--- config.mk ---
export PLATFORM = ihp-sg13g2
export DESIGN_NAME = agc_error_tracker
export DESIGN_NICKNAME = d
export VERILOG_FILES = /design/src/rtl/agc_error_tracker.sv
export SDC_FILE = /design/constraint.sdc
export NUM_CORES = 1
export LEC_CHECK = 0
export ABC_AREA = 1
export BUFFER_PORTS_ARGS = -buffer_cell sg13g2_buf_2
export CAP_MARGIN = 10
export CORE_MARGIN = 35
export CORE_UTILIZATION = 60
export DETAILED_ROUTE_END_ITERATION = 10
export PLACE_DENSITY = 0.87
export SLEW_MARGIN = 15
export SYNTH_ARGS = -nofsm -noshare
export SYNTH_HDL_FRONTEND = slang
export SYNTH_SLANG_ARGS = --single-unit
--- constraint.sdc ---
create_clock -name clk -period 7.04 [get_ports clk]
set_clock_uncertainty 0.15 [all_clocks]
set_input_delay 1.056 -clock clk [delete_from_list [all_inputs] [get_ports clk]]
set_output_delay 1.056 -clock clk [all_outputs]
set_load 0.02 [all_outputs]
--- src/rtl/agc_error_tracker.sv ---
// Registered AGC error stage: saturated R-|z| error with deadband, 1-cycle latency,
// and a lock-detect FSM. Define AGC_ERR_SMOOTH_EN to add the error_avg smoothing output.
module agc_error_tracker #(
    parameter int DATA_W     = 16,
    parameter int FRAC_W     = 8,
    parameter int DEADBAND   = 16,
    parameter int LOCK_CNT   = 32,
    parameter int UNLOCK_CNT = 4
`ifdef AGC_ERR_SMOOTH_EN
    ,
    parameter int SMOOTH_SHIFT = 3
`endif
) (
    input  logic              clk,
    input  logic              rst,
    input  logic              in_valid,
    input  logic [DATA_W-1:0] target_R,
    input  logic [DATA_W-1:0] current_mag,
    output logic              out_valid,
    output logic [DATA_W-1:0] error,
    output logic              in_band,
    output logic              sat,
`ifdef AGC_ERR_SMOOTH_EN
    output logic [DATA_W-1:0] error_avg,
`endif
    output logic              locked
);

    localparam int CNT_MAX = (LOCK_CNT > UNLOCK_CNT) ? LOCK_CNT : UNLOCK_CNT;
    localparam int CNT_W   = $clog2(CNT_MAX) + 1;
    localparam logic [CNT_W-1:0]  LOCK_T   = CNT_W'(LOCK_CNT);
    localparam logic [CNT_W-1:0]  UNLOCK_T = CNT_W'(UNLOCK_CNT);
    localparam logic [DATA_W:0]   DB_T     = (DATA_W + 1)'(DEADBAND);

    if (FRAC_W < 0 || FRAC_W >= DATA_W || LOCK_CNT < 1 || UNLOCK_CNT < 1 || DEADBAND < 0)
    begin : g_param_check
        $error("agc_error_tracker: invalid parameter set");
    end

    typedef enum logic [1:0] {ACQUIRE, SETTLE, LOCKED} state_t;

    // A DATA_W+1 value fits DATA_W bits only when its top two bits agree.
    function automatic logic [DATA_W-1:0] clamp(input logic [DATA_W:0] v);
        if (v[DATA_W] != v[DATA_W-1])
            return {v[DATA_W], {(DATA_W-1){~v[DATA_W]}}};
        return v[DATA_W-1:0];
    endfunction

    logic [DATA_W:0]   diff;
    logic              sat_next;
    logic [DATA_W-1:0] e_sat;
    logic [DATA_W:0]   e_ext;
    logic [DATA_W:0]   e_mag;
    logic              in_band_next;
    logic [DATA_W-1:0] error_next;

    assign diff         = {target_R[DATA_W-1], target_R} - {current_mag[DATA_W-1], current_mag};
    assign sat_next     = diff[DATA_W] ^ diff[DATA_W-1];
    assign e_sat        = clamp(diff);
    assign e_ext        = {e_sat[DATA_W-1], e_sat};
    assign e_mag        = e_ext[DATA_W] ? -e_ext : e_ext;
    // A clamped sample never qualifies as in-band, however wide the deadband.
    assign in_band_next = !sat_next && (e_mag <= DB_T);
    assign error_next   = in_band_next ? '0 : e_sat;

    state_t           state_reg, state_next;
    logic [CNT_W-1:0] cnt_reg, cnt_next;
    logic [CNT_W-1:0] cnt_inc;

    assign cnt_inc = cnt_reg + CNT_W'(1);

    always_comb begin
        state_next = state_reg;
        cnt_next   = cnt_reg;
        case (state_reg)
            ACQUIRE: begin
                if (in_band_next) begin
                    if (LOCK_CNT == 1) begin
                        state_next = LOCKED;
                        cnt_next   = '0;
                    end else begin
                        state_next = SETTLE;
                        cnt_next   = CNT_W'(1);
                    end
                end else begin
                    cnt_next = '0;
                end
            end
            SETTLE: begin
                if (in_band_next) begin
                    if (cnt_inc == LOCK_T) begin
                        state_next = LOCKED;
                        cnt_next   = '0;
                    end else begin
                        cnt_next = cnt_inc;
                    end
                end else begin
                    state_next = ACQUIRE;
                    cnt_next   = '0;
                end
            end
            LOCKED: begin
                if (!in_band_next) begin
                    if (cnt_inc == UNLOCK_T) begin
                        state_next = ACQUIRE;
                        cnt_next   = '0;
                    end else begin
                        cnt_next = cnt_inc;
                    end
                end else begin
                    cnt_next = '0;
                end
            end
            default: begin
                state_next = ACQUIRE;
                cnt_next   = '0;
            end
        endcase
    end

    logic              out_valid_reg;
    logic [DATA_W-1:0] error_reg;
    logic              in_band_reg;
    logic              sat_reg;
    logic              locked_reg;

`ifdef AGC_ERR_SMOOTH_EN
    logic [DATA_W-1:0]        avg_reg;
    logic [DATA_W-1:0]        avg_next;
    logic signed [DATA_W:0]   avg_delta;
    logic signed [DATA_W:0]   avg_step;
    logic [DATA_W:0]          avg_sum;

    assign avg_delta = $signed({error_next[DATA_W-1], error_next}) - $signed({avg_reg[DATA_W-1], avg_reg});
    assign avg_step  = avg_delta >>> SMOOTH_SHIFT;
    assign avg_sum   = {avg_reg[DATA_W-1], avg_reg} + avg_step;
    assign avg_next  = clamp(avg_sum);
    assign error_avg = avg_reg;
`endif

    always_ff @(posedge clk or posedge rst) begin
        if (rst) begin
            out_valid_reg <= 1'b0;
            error_reg     <= '0;
            in_band_reg   <= 1'b0;
            sat_reg       <= 1'b0;
            locked_reg    <= 1'b0;
            state_reg     <= ACQUIRE;
            cnt_reg       <= '0;
`ifdef AGC_ERR_SMOOTH_EN
            avg_reg       <= '0;
`endif
        end else begin
            out_valid_reg <= in_valid;
            if (in_valid) begin
                error_reg   <= error_next;
                in_band_reg <= in_band_next;
                sat_reg     <= sat_next;
                state_reg   <= state_next;
                cnt_reg     <= cnt_next;
                locked_reg  <= (state_next == LOCKED);
`ifdef AGC_ERR_SMOOTH_EN
                avg_reg     <= avg_next;
`endif
            end
        end
    end

    assign out_valid = out_valid_reg;
    assign error     = error_reg;
    assign in_band   = in_band_reg;
    assign sat       = sat_reg;
    assign locked    = locked_reg;

endmodule
After elaboration in Yosys (flattened, before gate mapping)
Cells that the tools add are included.

Output and inout port bits: 20. Logic and storage cells: 39. Bits of input ports: 35. Register bits after elaboration: 28.

Bitwise operators: 2. Reduce and logical (&&, ||, !) cells: 3. Mux-type cells: 17. $add $sub $neg: 3. Eq/ne operators: 6. Magnitude comparators: 1.

Operators by type and width (number): 16-bit 2-to-1 mux (3); 6-bit 2-to-1 mux (4); 6-bit case mux with 3 select lines (1); 17-bit by 5-bit <= comparator with 1-bit output (second input constant) (1); 17-bit 2-to-1 mux (1); 17-bit negation (1); 16-bit by 16-bit subtractor with 17-bit output (1); 2-bit 2-to-1 mux (5); 6-bit by 1-bit adder with 6-bit output (second input constant) (1); 6-bit by 3-bit == test with 1-bit output (second input constant) (1); 6-bit == test (second input constant) (1); 2-bit case mux with 3 select lines (1); 2-bit == test (second input constant) (2); 2-bit by 1-bit == test with 1-bit output (second input constant) (1); 2-bit zero test (1); 1-bit 2-to-1 mux (2); 1-bit logical AND (1); 1-bit zero test (1); 1-bit != test (1); 1-bit NOT (1); 1-bit bitwise XOR (1).

Logic depth before layout (Yosys ltp)
Gate-level depths: netlist (run 1).

Depth after elaboration: 11. Depth in mapped cells: 31. Depth with buffers taken out: 30.

Worst setup path before layout (run 1)
Ideal clock, no wire load.

Kind: input to register. From: in target_R[0]. To: reg error_reg[10], in the netlist error[10]. Data arrival time: 2.932 ns. Stages on the path: 31. Setup time: 0.126 ns. Data required time: 6.764 ns. Slack: 3.832 ns. Cells stage by stage: inv_1 > nand2_2 > a21oi_2 > nand2_2 > nand3_1 > nand2_1 > nand3_1 > nand2_1 > nand3_1 > nand2_2 > nand2_2 > nand2_2 > nand2_2 > nand2_2 > nand4_1 > nand2_2 > nand2_2 > nand2_2 > buf_8 > nand2_2 > nor2_2 > nand3_1 > nand2_1 > nand2_1 > nor3_2 > nand2_2 > inv_2 > nor2_2 > buf_8 > o21ai_1 > o21ai_1.

Word-level cells in the longest chain between the ends: 9. Elaborated cells between the ends (all ways): 13.

RTL lines: from (decl) (RTL line 17) `input logic [DATA_W-1:0] target_R,`; 16-bit by 16-bit subtractor with 17-bit output * (RTL line 57) `assign diff = {target_R[DATA_W-1], target_R} - {current_mag[DATA_W-1], current_mag};`; 1-bit != test or 1-bit NOT (tied branches) (RTL line 44, 45); 1-bit 2-to-1 mux or 16-bit 2-to-1 mux (tied branches) (RTL line 44) `if (v[DATA_W] != v[DATA_W-1])`; 16-bit 2-to-1 mux (RTL line 46) `return v[DATA_W-1:0];`; 17-bit negation (RTL line 61) `assign e_mag = e_ext[DATA_W] ? -e_ext : e_ext;`; 17-bit 2-to-1 mux (RTL line 61); 17-bit by 5-bit <= comparator with 1-bit output (RTL line 63) `assign in_band_next = !sat_next && (e_mag <= DB_T);`; 1-bit logical AND (RTL line 63); 16-bit 2-to-1 mux * (RTL line 64) `assign error_next = in_band_next ? '0 : e_sat;`; to (signal assigned) (RTL line 156) `error_reg <= error_next;`; to (decl) (RTL line 122) `logic [DATA_W-1:0] error_reg;`.

Mark *: on every way between the ends. The rest lies on a longest branch, timed or not. The select of a mux whose other input is x is not followed. A chain may end at the register's enable or synchronous reset.

Worst setup path in the final report (run 1)
From: in target_R[1]. To: reg error_reg[9], in the netlist error[9].

Same word-level chain as after synthesis.

==> out/results.ini, run 1 <==
[run_status]
outcome = complete, no violations

[grt]
grt_pass1_vias = 2023
antenna_found_initial = 0
grt_max_degree = 9
track_usage = 0.0469
gr-total-overflow = 0
grt_first_pass_wirelength_um = 12000

[power_and_ir_drop]
p_per_area_nw_per_um2 = 104
seqPwrFrac = 0.574
comb_power_share = 0.302
p_int_uw = 330
vdd_drop_max_uv = 589
swShare = 0.275
leakage_uw = 0.121
clkPwrFrac = 0.124
p_sw_uw = 125

[routing]
wirelength_um = 7750
drc = 0
vias = 2034
avgViaCountPerCell = 5.37
drt_first_iter_violations = 124
drtAntennaViolNets = 0
wl_per_cell_um = 20.4
dr.pass1.iters = 4

[worst_setup_path]
endpoint_kind = flip-flop
r2r_setup_slack_ps = 5630
cp_max_fo = 8
start_kind = input port
cp.arrival_ps = 3480
path_class = input port to flip-flop
required_ps = 6950
cpMaxStageDelayCell = buf_1
critPathMaxStageDelay_ps = 180
cpMostUsedCell = nand2_2

[clock_network]
root_buffer = buf_4
postCtsHoldBufs = 0
cts-buffers-inserted = 5
cts_buffer_depth = 2
cts_resized = 0
clk_latency_ps = 190
cts_sinks = 27
cts_tree = built
clkSlewWorstSetupHoldPaths_ps = 50
cts_max_level = 2
cts_setup_buffers = 0

[final_layout]
layout-drive-gt1-share = 0.219
nFillCells = 318
largest_reg_flops = 16
area.growth.synth_to_final_pct = 15.0
antenna_cells = 0
seqCellArea_um2 = 1320
multi_input_comb_area_um2 = 2130
nets = 415

[synth]
syn_area_per_cell_um2 = 12.1
syn_inst = 314
ys_seq_elements = 27
seq_area_frac_synth = 0.348
synth.cell_area_um2 = 3800
yosys_warnings = 1
syn_nets = 349
synth_ff_type = dfrbpq_1
synth_cell_type_count = 28

[timing]
period_share = 0.507
min_period_ps = 3570
rsz0062_at_grt = false
worst_pin_slew_ps = 271
tns_ps = 0
slew_viol_final = 0
hold_ws_ps = 144
drv_fanout = 0
setup_slack_ps = 3470
setup_viol = 0
hold_viol_final = 0
relSlewSlack = 0.892
fmax_ghz = 0.280

[worst_hold_path]
hold_path.class = flip-flop to flip-flop

[die]
tapCellCount = 0
coreArea_um2 = 5990
die_x_um = 150
placementRows = 20
chipHeight_um = 150
initial_core_util = 0.634
die-area_um2 = 22400
ioPinCount = 55

[run]
cap_viol_max_count = 0

[placement]
dpl.hpwl_um = 6780
port_buffers = 54
placement.setup.worst_slack_ps = 3280
place.gp.congestion = 0.504

[cells in the mapped netlist, drive strengths merged (3+ instances only)]
library cell	instances	area, um^2
o21ai	23	209
and2	3	27.2
buf	6	78.0
dfrbpq	27	1320
a22oi	3	32.5
nand2	85	660
inv	47	265
nor2b	7	63.5
nand3	14	127
xor2	5	72.6
nor2	26	203
nand4	3	32.7
nor3	3	34.5
xnor2	14	203
nand2b	19	178
a21oi	23	214
[power groups by stage]
stage	Combinational [uW]	Clock, uW	Sequential, uW
floorplan	85.2	0	272
finish	137	56.5	261
CTS	139	57.4	262
detailed placement	138	0	264
global route	154	62.4	263
global placement	135	0	263
[placed cells by master (no fill, tap or decap), drive strengths merged, types with 2 or more instances in the layout]
master,netlist,layout
nor4,2,2
inv,47,48
a21oi,23,23
a22oi,3,3
nand2,85,85
nor2,26,26
o21ai,23,23
nor2b,7,7
buf,6,70
nand4,3,3
dfrbpq,27,27
xor2,5,5
nor3,3,3
nand2b,19,19
nand3b,2,2
nand3,14,14
and2,3,3
xnor2,14,14
[metal layers]
metal	track usage	wire [um]
Metal4	0.00101	169
Metal3	0.0732	3200
Metal2	0.118	4370
Metal5	0	1
[critical path: cells and delay by family]
| family | cells | cell delay, ps |
|---|---|---|
| and+or+nand+nor | 26 | 1810 |
| buffers and inverters | 5 | 460 |
| AOI/OAI and AO/OA | 2 | 130 |
[cell families after synthesis]
family / Yosys count / share of synthesized area
flip-flops: 27 / 0.348
AO/OA/AOI/OAI: 50 / 0.123
XOR/XNOR: 19 / 0.0727
AND/OR/NAND/NOR: 165 / 0.365
buffers and inverters: 53 / 0.0903
[final timing paths]
path	to	from	depth (start not counted)
worst max-delay path	error[9]	target_R[1]	33
worst min-delay path	error[11]	error[11]	2
worst max register to register	cnt_reg[2]	cnt_reg[0]	8
worst min register to register	error[11]	error[11]	2
max in group asynchronous	error[1]	rst	4
min in group asynchronous	error[9]	rst	2
[stage by stage]
| stage | instances | utilization | total power, uW | instance area, um^2 |
|---|---|---|---|---|
| final | 379 | 0.729 | 455 | 4370 |
| after global routing | 379 | 0.729 | 480 | 4370 |
| after CTS | 379 | 0.729 | 458 | 4370 |
| after detailed placement | 373 | 0.716 | 402 | 4290 |
| after global placement | 373 | 0.716 | 398 | 4290 |
| after floorplan | 314 | - | 357 | 3800 |
[cell type report]
type                    instances  area share
clock inverters                 1     0.00125
clock buffers                   5      0.0166
repair buffers                 65       0.131
inverters                      47      0.0607
multi-input cells             234       0.488
flip-flops and latches         27       0.303
Power figures use the tool's default switching activity.
==> run 2, diff against run 1 <==
--- a/config.mk
+++ b/config.mk
@@ -5,13 +5,13 @@
 export SDC_FILE = /design/constraint.sdc
 export NUM_CORES = 1
 export LEC_CHECK = 0
-export ABC_AREA = 1
+export ABC_AREA = 0
 export BUFFER_PORTS_ARGS = -buffer_cell sg13g2_buf_2
 export CAP_MARGIN = 10
 export CORE_MARGIN = 35
-export CORE_UTILIZATION = 60
+export CORE_UTILIZATION = 54
 export DETAILED_ROUTE_END_ITERATION = 10
-export PLACE_DENSITY = 0.87
+export PLACE_DENSITY = 0.78
 export SLEW_MARGIN = 15
 export SYNTH_ARGS = -nofsm -noshare
 export SYNTH_HDL_FRONTEND = slang
==> constraint.sdc (replaced) <==
create_clock -name clk -period 3.05 [get_ports clk]
set_clock_uncertainty 0.15 [all_clocks]
set_input_delay 0.4575 -clock clk [delete_from_list [all_inputs] [get_ports clk]]
set_output_delay 0.4575 -clock clk [all_outputs]
set_load 0.02 [all_outputs]
==> out/results.ini, run 2 <==
[grt]
grt_max_degree = 9
grt_pass1_vias = 3435
antenna_found_initial = 0
track_usage = 0.0562
grt_first_pass_wirelength_um = 21000
gr-total-overflow = 0

[clock_network]
root_buffer = buf_4
cts_buffer_depth = 2
cts_resized = 0
cts_setup_buffers = 0
clkSlewWorstSetupHoldPaths_ps = 40
cts_max_level = 2
postCtsHoldBufs = 0
cts-buffers-inserted = 5
cts_sinks = 27
clk_latency_ps = 190
cts_tree = built

[routing]
dr_wl_metal3_um = 5730
vias = 3547
drc = 0
route.layer.metal2.wl_um = 6990
wl_per_cell_um = 25.0
dr.pass1.iters = 4
route.metal4.wl_um = 515
wirelength_um = 13200
avgViaCountPerCell = 6.69
drtAntennaViolNets = 0
drt_first_iter_violations = 200

[timing]
min_period_ps = 2840
hold_viol_final = 0
tns_ps = 0
worst_pin_slew_ps = 345
setup_viol = 0
fmax_ghz = 0.352
slew_viol_final = 0
drv_fanout = 0
relSlewSlack = 0.863
period_share = 0.933
rsz0062_at_grt = false

[die]
coreArea_um2 = 10100
chipHeight_um = 173
die_x_um = 173
ioPinCount = 55
initial_core_util = 0.568
tapCellCount = 0
die-area_um2 = 29900
placementRows = 26

[placement]
port_buffers = 54
dpl.hpwl_um = 11200
place.gp.congestion = 0.521
dp_cells = 524

[worst_setup_path]
r2r_setup_slack_ps = 1810
critPathMaxStageDelay_ps = 310
r2r-start = cnt_reg[0]
start_kind = input port
r2r_cells = 6
r2r_end = cnt_reg[5]
required_ps = 2970
path_class = input port to flip-flop
cp.arrival_ps = 2770
crit_family = simple AND/OR/NAND/NOR gates
endpoint_kind = flip-flop
cpMaxStageDelayCell = a221oi_1
path_buf_inv = 2
cp_max_fo = 8
path_cells = buf_2, nor2b_1, nor3_1, a221oi_1, or2_1, and3_1, o21ai_1, and2_1, a221oi_1, mux2_1, nor3_2, buf_1, a21oi_1, mux2_1

[synth]
syn_inst = 458
syn_area_per_cell_um2 = 12.5
netlist_top_cells_count = 48 x nand2_1, 35 x o21ai_1, 30 x a21oi_1, 30 x nand3_1, 27 x dfrbpq_1
synth_cell_type_count = 35
synth.cell_area_um2 = 5730
netlist_top_cells_area = dfrbpq_1 23%, nand2_1 6.1%, o21ai_1 5.5%
yosysTopAreaCell = dfrbpq_1
ys_seq_elements = 27
seq_area_frac_synth = 0.231
synth_ff_type = dfrbpq_1
synth_most_common_cell = nand2_1
synth_top_area_share = 0.231
syn_nets = 493
yosys_warnings = 1

[final_layout]
nets = 566
antenna_cells = 0
layout-drive-gt1-share = 0.134
stdcell_count = 530
layout_commonest_cell = buf_2
multi_input_comb_area_um2 = 3880
nFillCells = 583
final_cell_mix = 54 x buf_2, 48 x nand2_1, 44 x buf_1, 35 x o21ai_1
seqCellArea_um2 = 1320
area.growth.synth_to_final_pct = 8.58
largest_reg_flops = 16

[worst_hold_path]
hold_path.class = flip-flop to flip-flop
hold_depth = 2
min-delay-start = error[5]
hold_end = error[5]

[power_and_ir_drop]
p_per_area_nw_per_um2 = 192
leakage_uw = 0.268
vdd_drop_max_uv = 3170

[run]
cap_viol_max_count = 0

[run_status]
outcome = complete, no violations

run 2: worst max path at each step:
stage            startpoint          to  depth (start not counted)
4_1_cts         target_R[6]   error[11]                         14
2_1_floorplan  target_R[11]  cnt_reg[1]                         16
6_report        target_R[6]   error[11]                         14
3_3_place_gp    target_R[6]  cnt_reg[2]                         14
3_5_place_dp    target_R[6]   error[11]                         14
5_1_grt         target_R[6]   error[13]                         14
run 2: through the flow:
step           power [uW]  hold slack [ps]  setup slack (ps)  utilization  instance area [um^2]
4_1_cts              1200              150               221        0.616                  6220
5_1_grt              1270              161              36.0        0.616                  6220
2_1_floorplan         935              148               259            -                  5730
3_3_place_gp         1050              135               113        0.609                  6150
6_report             1190              148               205        0.616                  6220
3_5_place_dp         1060              134              22.4        0.609                  6150
run 2: worst register-to-register path, delay by kind of cell, from the launching register on:
kind,cells,stage delay [ps]
DFF,1,240
and+or+nand+nor,5,690
AOI/OAI and AO/OA,1,60
run 2: logic make-up after synthesis:
kind of cell,Yosys count,synth area share
buffers and inverters,54,0.0931
AND/OR/NAND/NOR,235,0.387
AO/OA/AOI/OAI,111,0.206
multiplexers,7,0.0222
XOR/XNOR,24,0.0608
flip-flops,27,0.231
run 2: where the power goes:
group          switching, uW  internal [uW]  total [uW]
registers               38.1            574         612
logic                    253            193         446
clock network           73.3           61.7         135
run 2: layer usage:
layer	up-vias	track usage	part of all wire
Metal2	1610	0.142	0.53
Metal5	-	0	0
Metal1	1802	-	-
Metal4	0	0.000574	0.039
Metal3	135	0.0880	0.43
run 2: layout make-up:
| cell class | count | share of cell area |
|---|---|---|
| flip-flops and latches | 27 | 0.213 |
| multi-input cells | 377 | 0.623 |
| clock inverters | 1 | 0.000875 |
| inverters | 21 | 0.0184 |
| clock buffers | 5 | 0.0117 |
| repair buffers | 99 | 0.134 |
==> run 3, diff against run 2 <==
--- a/config.mk
+++ b/config.mk
@@ -11,7 +11,7 @@
 export CORE_MARGIN = 35
 export CORE_UTILIZATION = 54
 export DETAILED_ROUTE_END_ITERATION = 10
-export PLACE_DENSITY = 0.78
+export PLACE_DENSITY_LB_ADDON = 0.25
 export SLEW_MARGIN = 15
 export SYNTH_ARGS = -nofsm -noshare
 export SYNTH_HDL_FRONTEND = slang
==> out/results.ini, run 3 (same netlist as run 2, synthesis figures left out) <==
[die]
die_x_um = 173
ioPinCount = 55
chipHeight_um = 173
tapCellCount = 0
initial_core_util = 0.568
die-area_um2 = 29900
placementRows = 26
coreArea_um2 = 10100

[grt]
grt_max_degree = 9
gr-total-overflow = 0
grt_first_pass_wirelength_um = 20400
antenna_found_initial = 0
track_usage = 0.0553
grt_pass1_vias = 3447

[power_and_ir_drop]
leakage_uw = 0.270
vdd_drop_max_uv = 2410
p_per_area_nw_per_um2 = 192

[worst_hold_path]
hold_end = sat
hold_path.class = flip-flop to flip-flop
min-delay-start = sat
hold_depth = 2

[clock_network]
root_buffer = buf_4
postCtsHoldBufs = 0
cts_tree = built
cts_resized = 0
cts_buffer_depth = 2
cts-buffers-inserted = 5
cts_setup_buffers = 0
clkSlewWorstSetupHoldPaths_ps = 50
clk_latency_ps = 190
cts_sinks = 27
cts_max_level = 2

[routing]
drt_first_iter_violations = 154
drtAntennaViolNets = 0
dr.pass1.iters = 4
wl_per_cell_um = 24.0
drc = 0
avgViaCountPerCell = 6.49
vias = 3389
wirelength_um = 12500

[timing]
tns_ps = 0
rsz0062_at_grt = false
slew_viol_final = 0
fmax_ghz = 0.353
period_share = 0.929
drv_fanout = 0
min_period_ps = 2830
hold_viol_final = 0
relSlewSlack = 0.849
setup_viol = 0
worst_pin_slew_ps = 378

[final_layout]
layout_commonest_cell = buf_2
seqCellArea_um2 = 1320
antenna_cells = 0
fin_area_um2 = 6180
area.growth.synth_to_final_pct = 7.88
multi_input_comb_area_um2 = 3880
largest_reg_flops = 16
layout-drive-gt1-share = 0.140
nFillCells = 575
final_cell_mix = 55 x buf_2, 48 x nand2_1, 35 x o21ai_1, 34 x buf_1
nets = 558

[worst_setup_path]
cp.arrival_ps = 2760
r2r_cells = 6
required_ps = 2980
r2r-start = cnt_reg[0]
r2r_end = cnt_reg[5]
critical_path.startpoint = current_mag[13]
start_kind = input port
path_class = input port to flip-flop
endpoint_kind = flip-flop
cp_max_fo = 6
r2r_setup_slack_ps = 1800

[run_status]
outcome = complete, no violations

[run]
cap_viol_max_count = 0

[placement]
placed_area_um2 = 6110
place.gp.congestion = 0.508
port_buffers = 54
dpl.hpwl_um = 10500

run 3: through the flow:
step                utilization  hold WS (ps)  setup WS, ps  power [uW]  cells
global route              0.613           166          32.9        1260    522
floorplan                     -           148           259         935    458
CTS                       0.613           148           262        1190    522
detailed placement        0.605           133          61.8        1060    516
finish                    0.613           147           215        1190    522
global placement          0.605           130           130        1050    516
run 3: power breakdown:
part,internal (uW),switching (uW)
sequential,574,38.8
clock,61.6,72.2
combinational,191,249
total,827,360
run 3: worst max-delay path by stage:
| stage | end | slack (ps) | cells past startpoint |
|---|---|---|---|
| 2_1_floorplan | cnt_reg[1] | 260 | 16 |
| 3_3_place_gp | error[13] | 130 | 14 |
| 3_5_place_dp | error[6] | 60 | 15 |
| 4_1_cts | error[9] | 260 | 15 |
| 5_1_grt | error[9] | 30 | 15 |
| 6_report | error[9] | 220 | 15 |
run 3: worst max-delay path, cell delays in order:
cell	delay, ps
buf_2	80
xnor2_1	170
nand3b_1	200
and2_1	130
a221oi_1	320
buf_1	170
mux2_1	170
or4_1	210
a21oi_1	100
nor4_1	70
o21ai_1	170
nor3_2	110
buf_1	150
nor4_1	140
a21o_1	110
run 3: routing by layer:
layer | global-route usage | wire length (um)
Metal2 | 0.134 | 6460
Metal3 | 0.0916 | 5780
Metal4 | 0 | 276
Metal5 | 0 | 0
run 3: layout make-up:
type / count / area share
multi-input combinational: 377 / 0.627
sequential: 27 / 0.214
timing repair buffer: 91 / 0.128
inverter: 21 / 0.0185
clock buffer: 5 / 0.0117
clock inverter: 1 / 0.000880
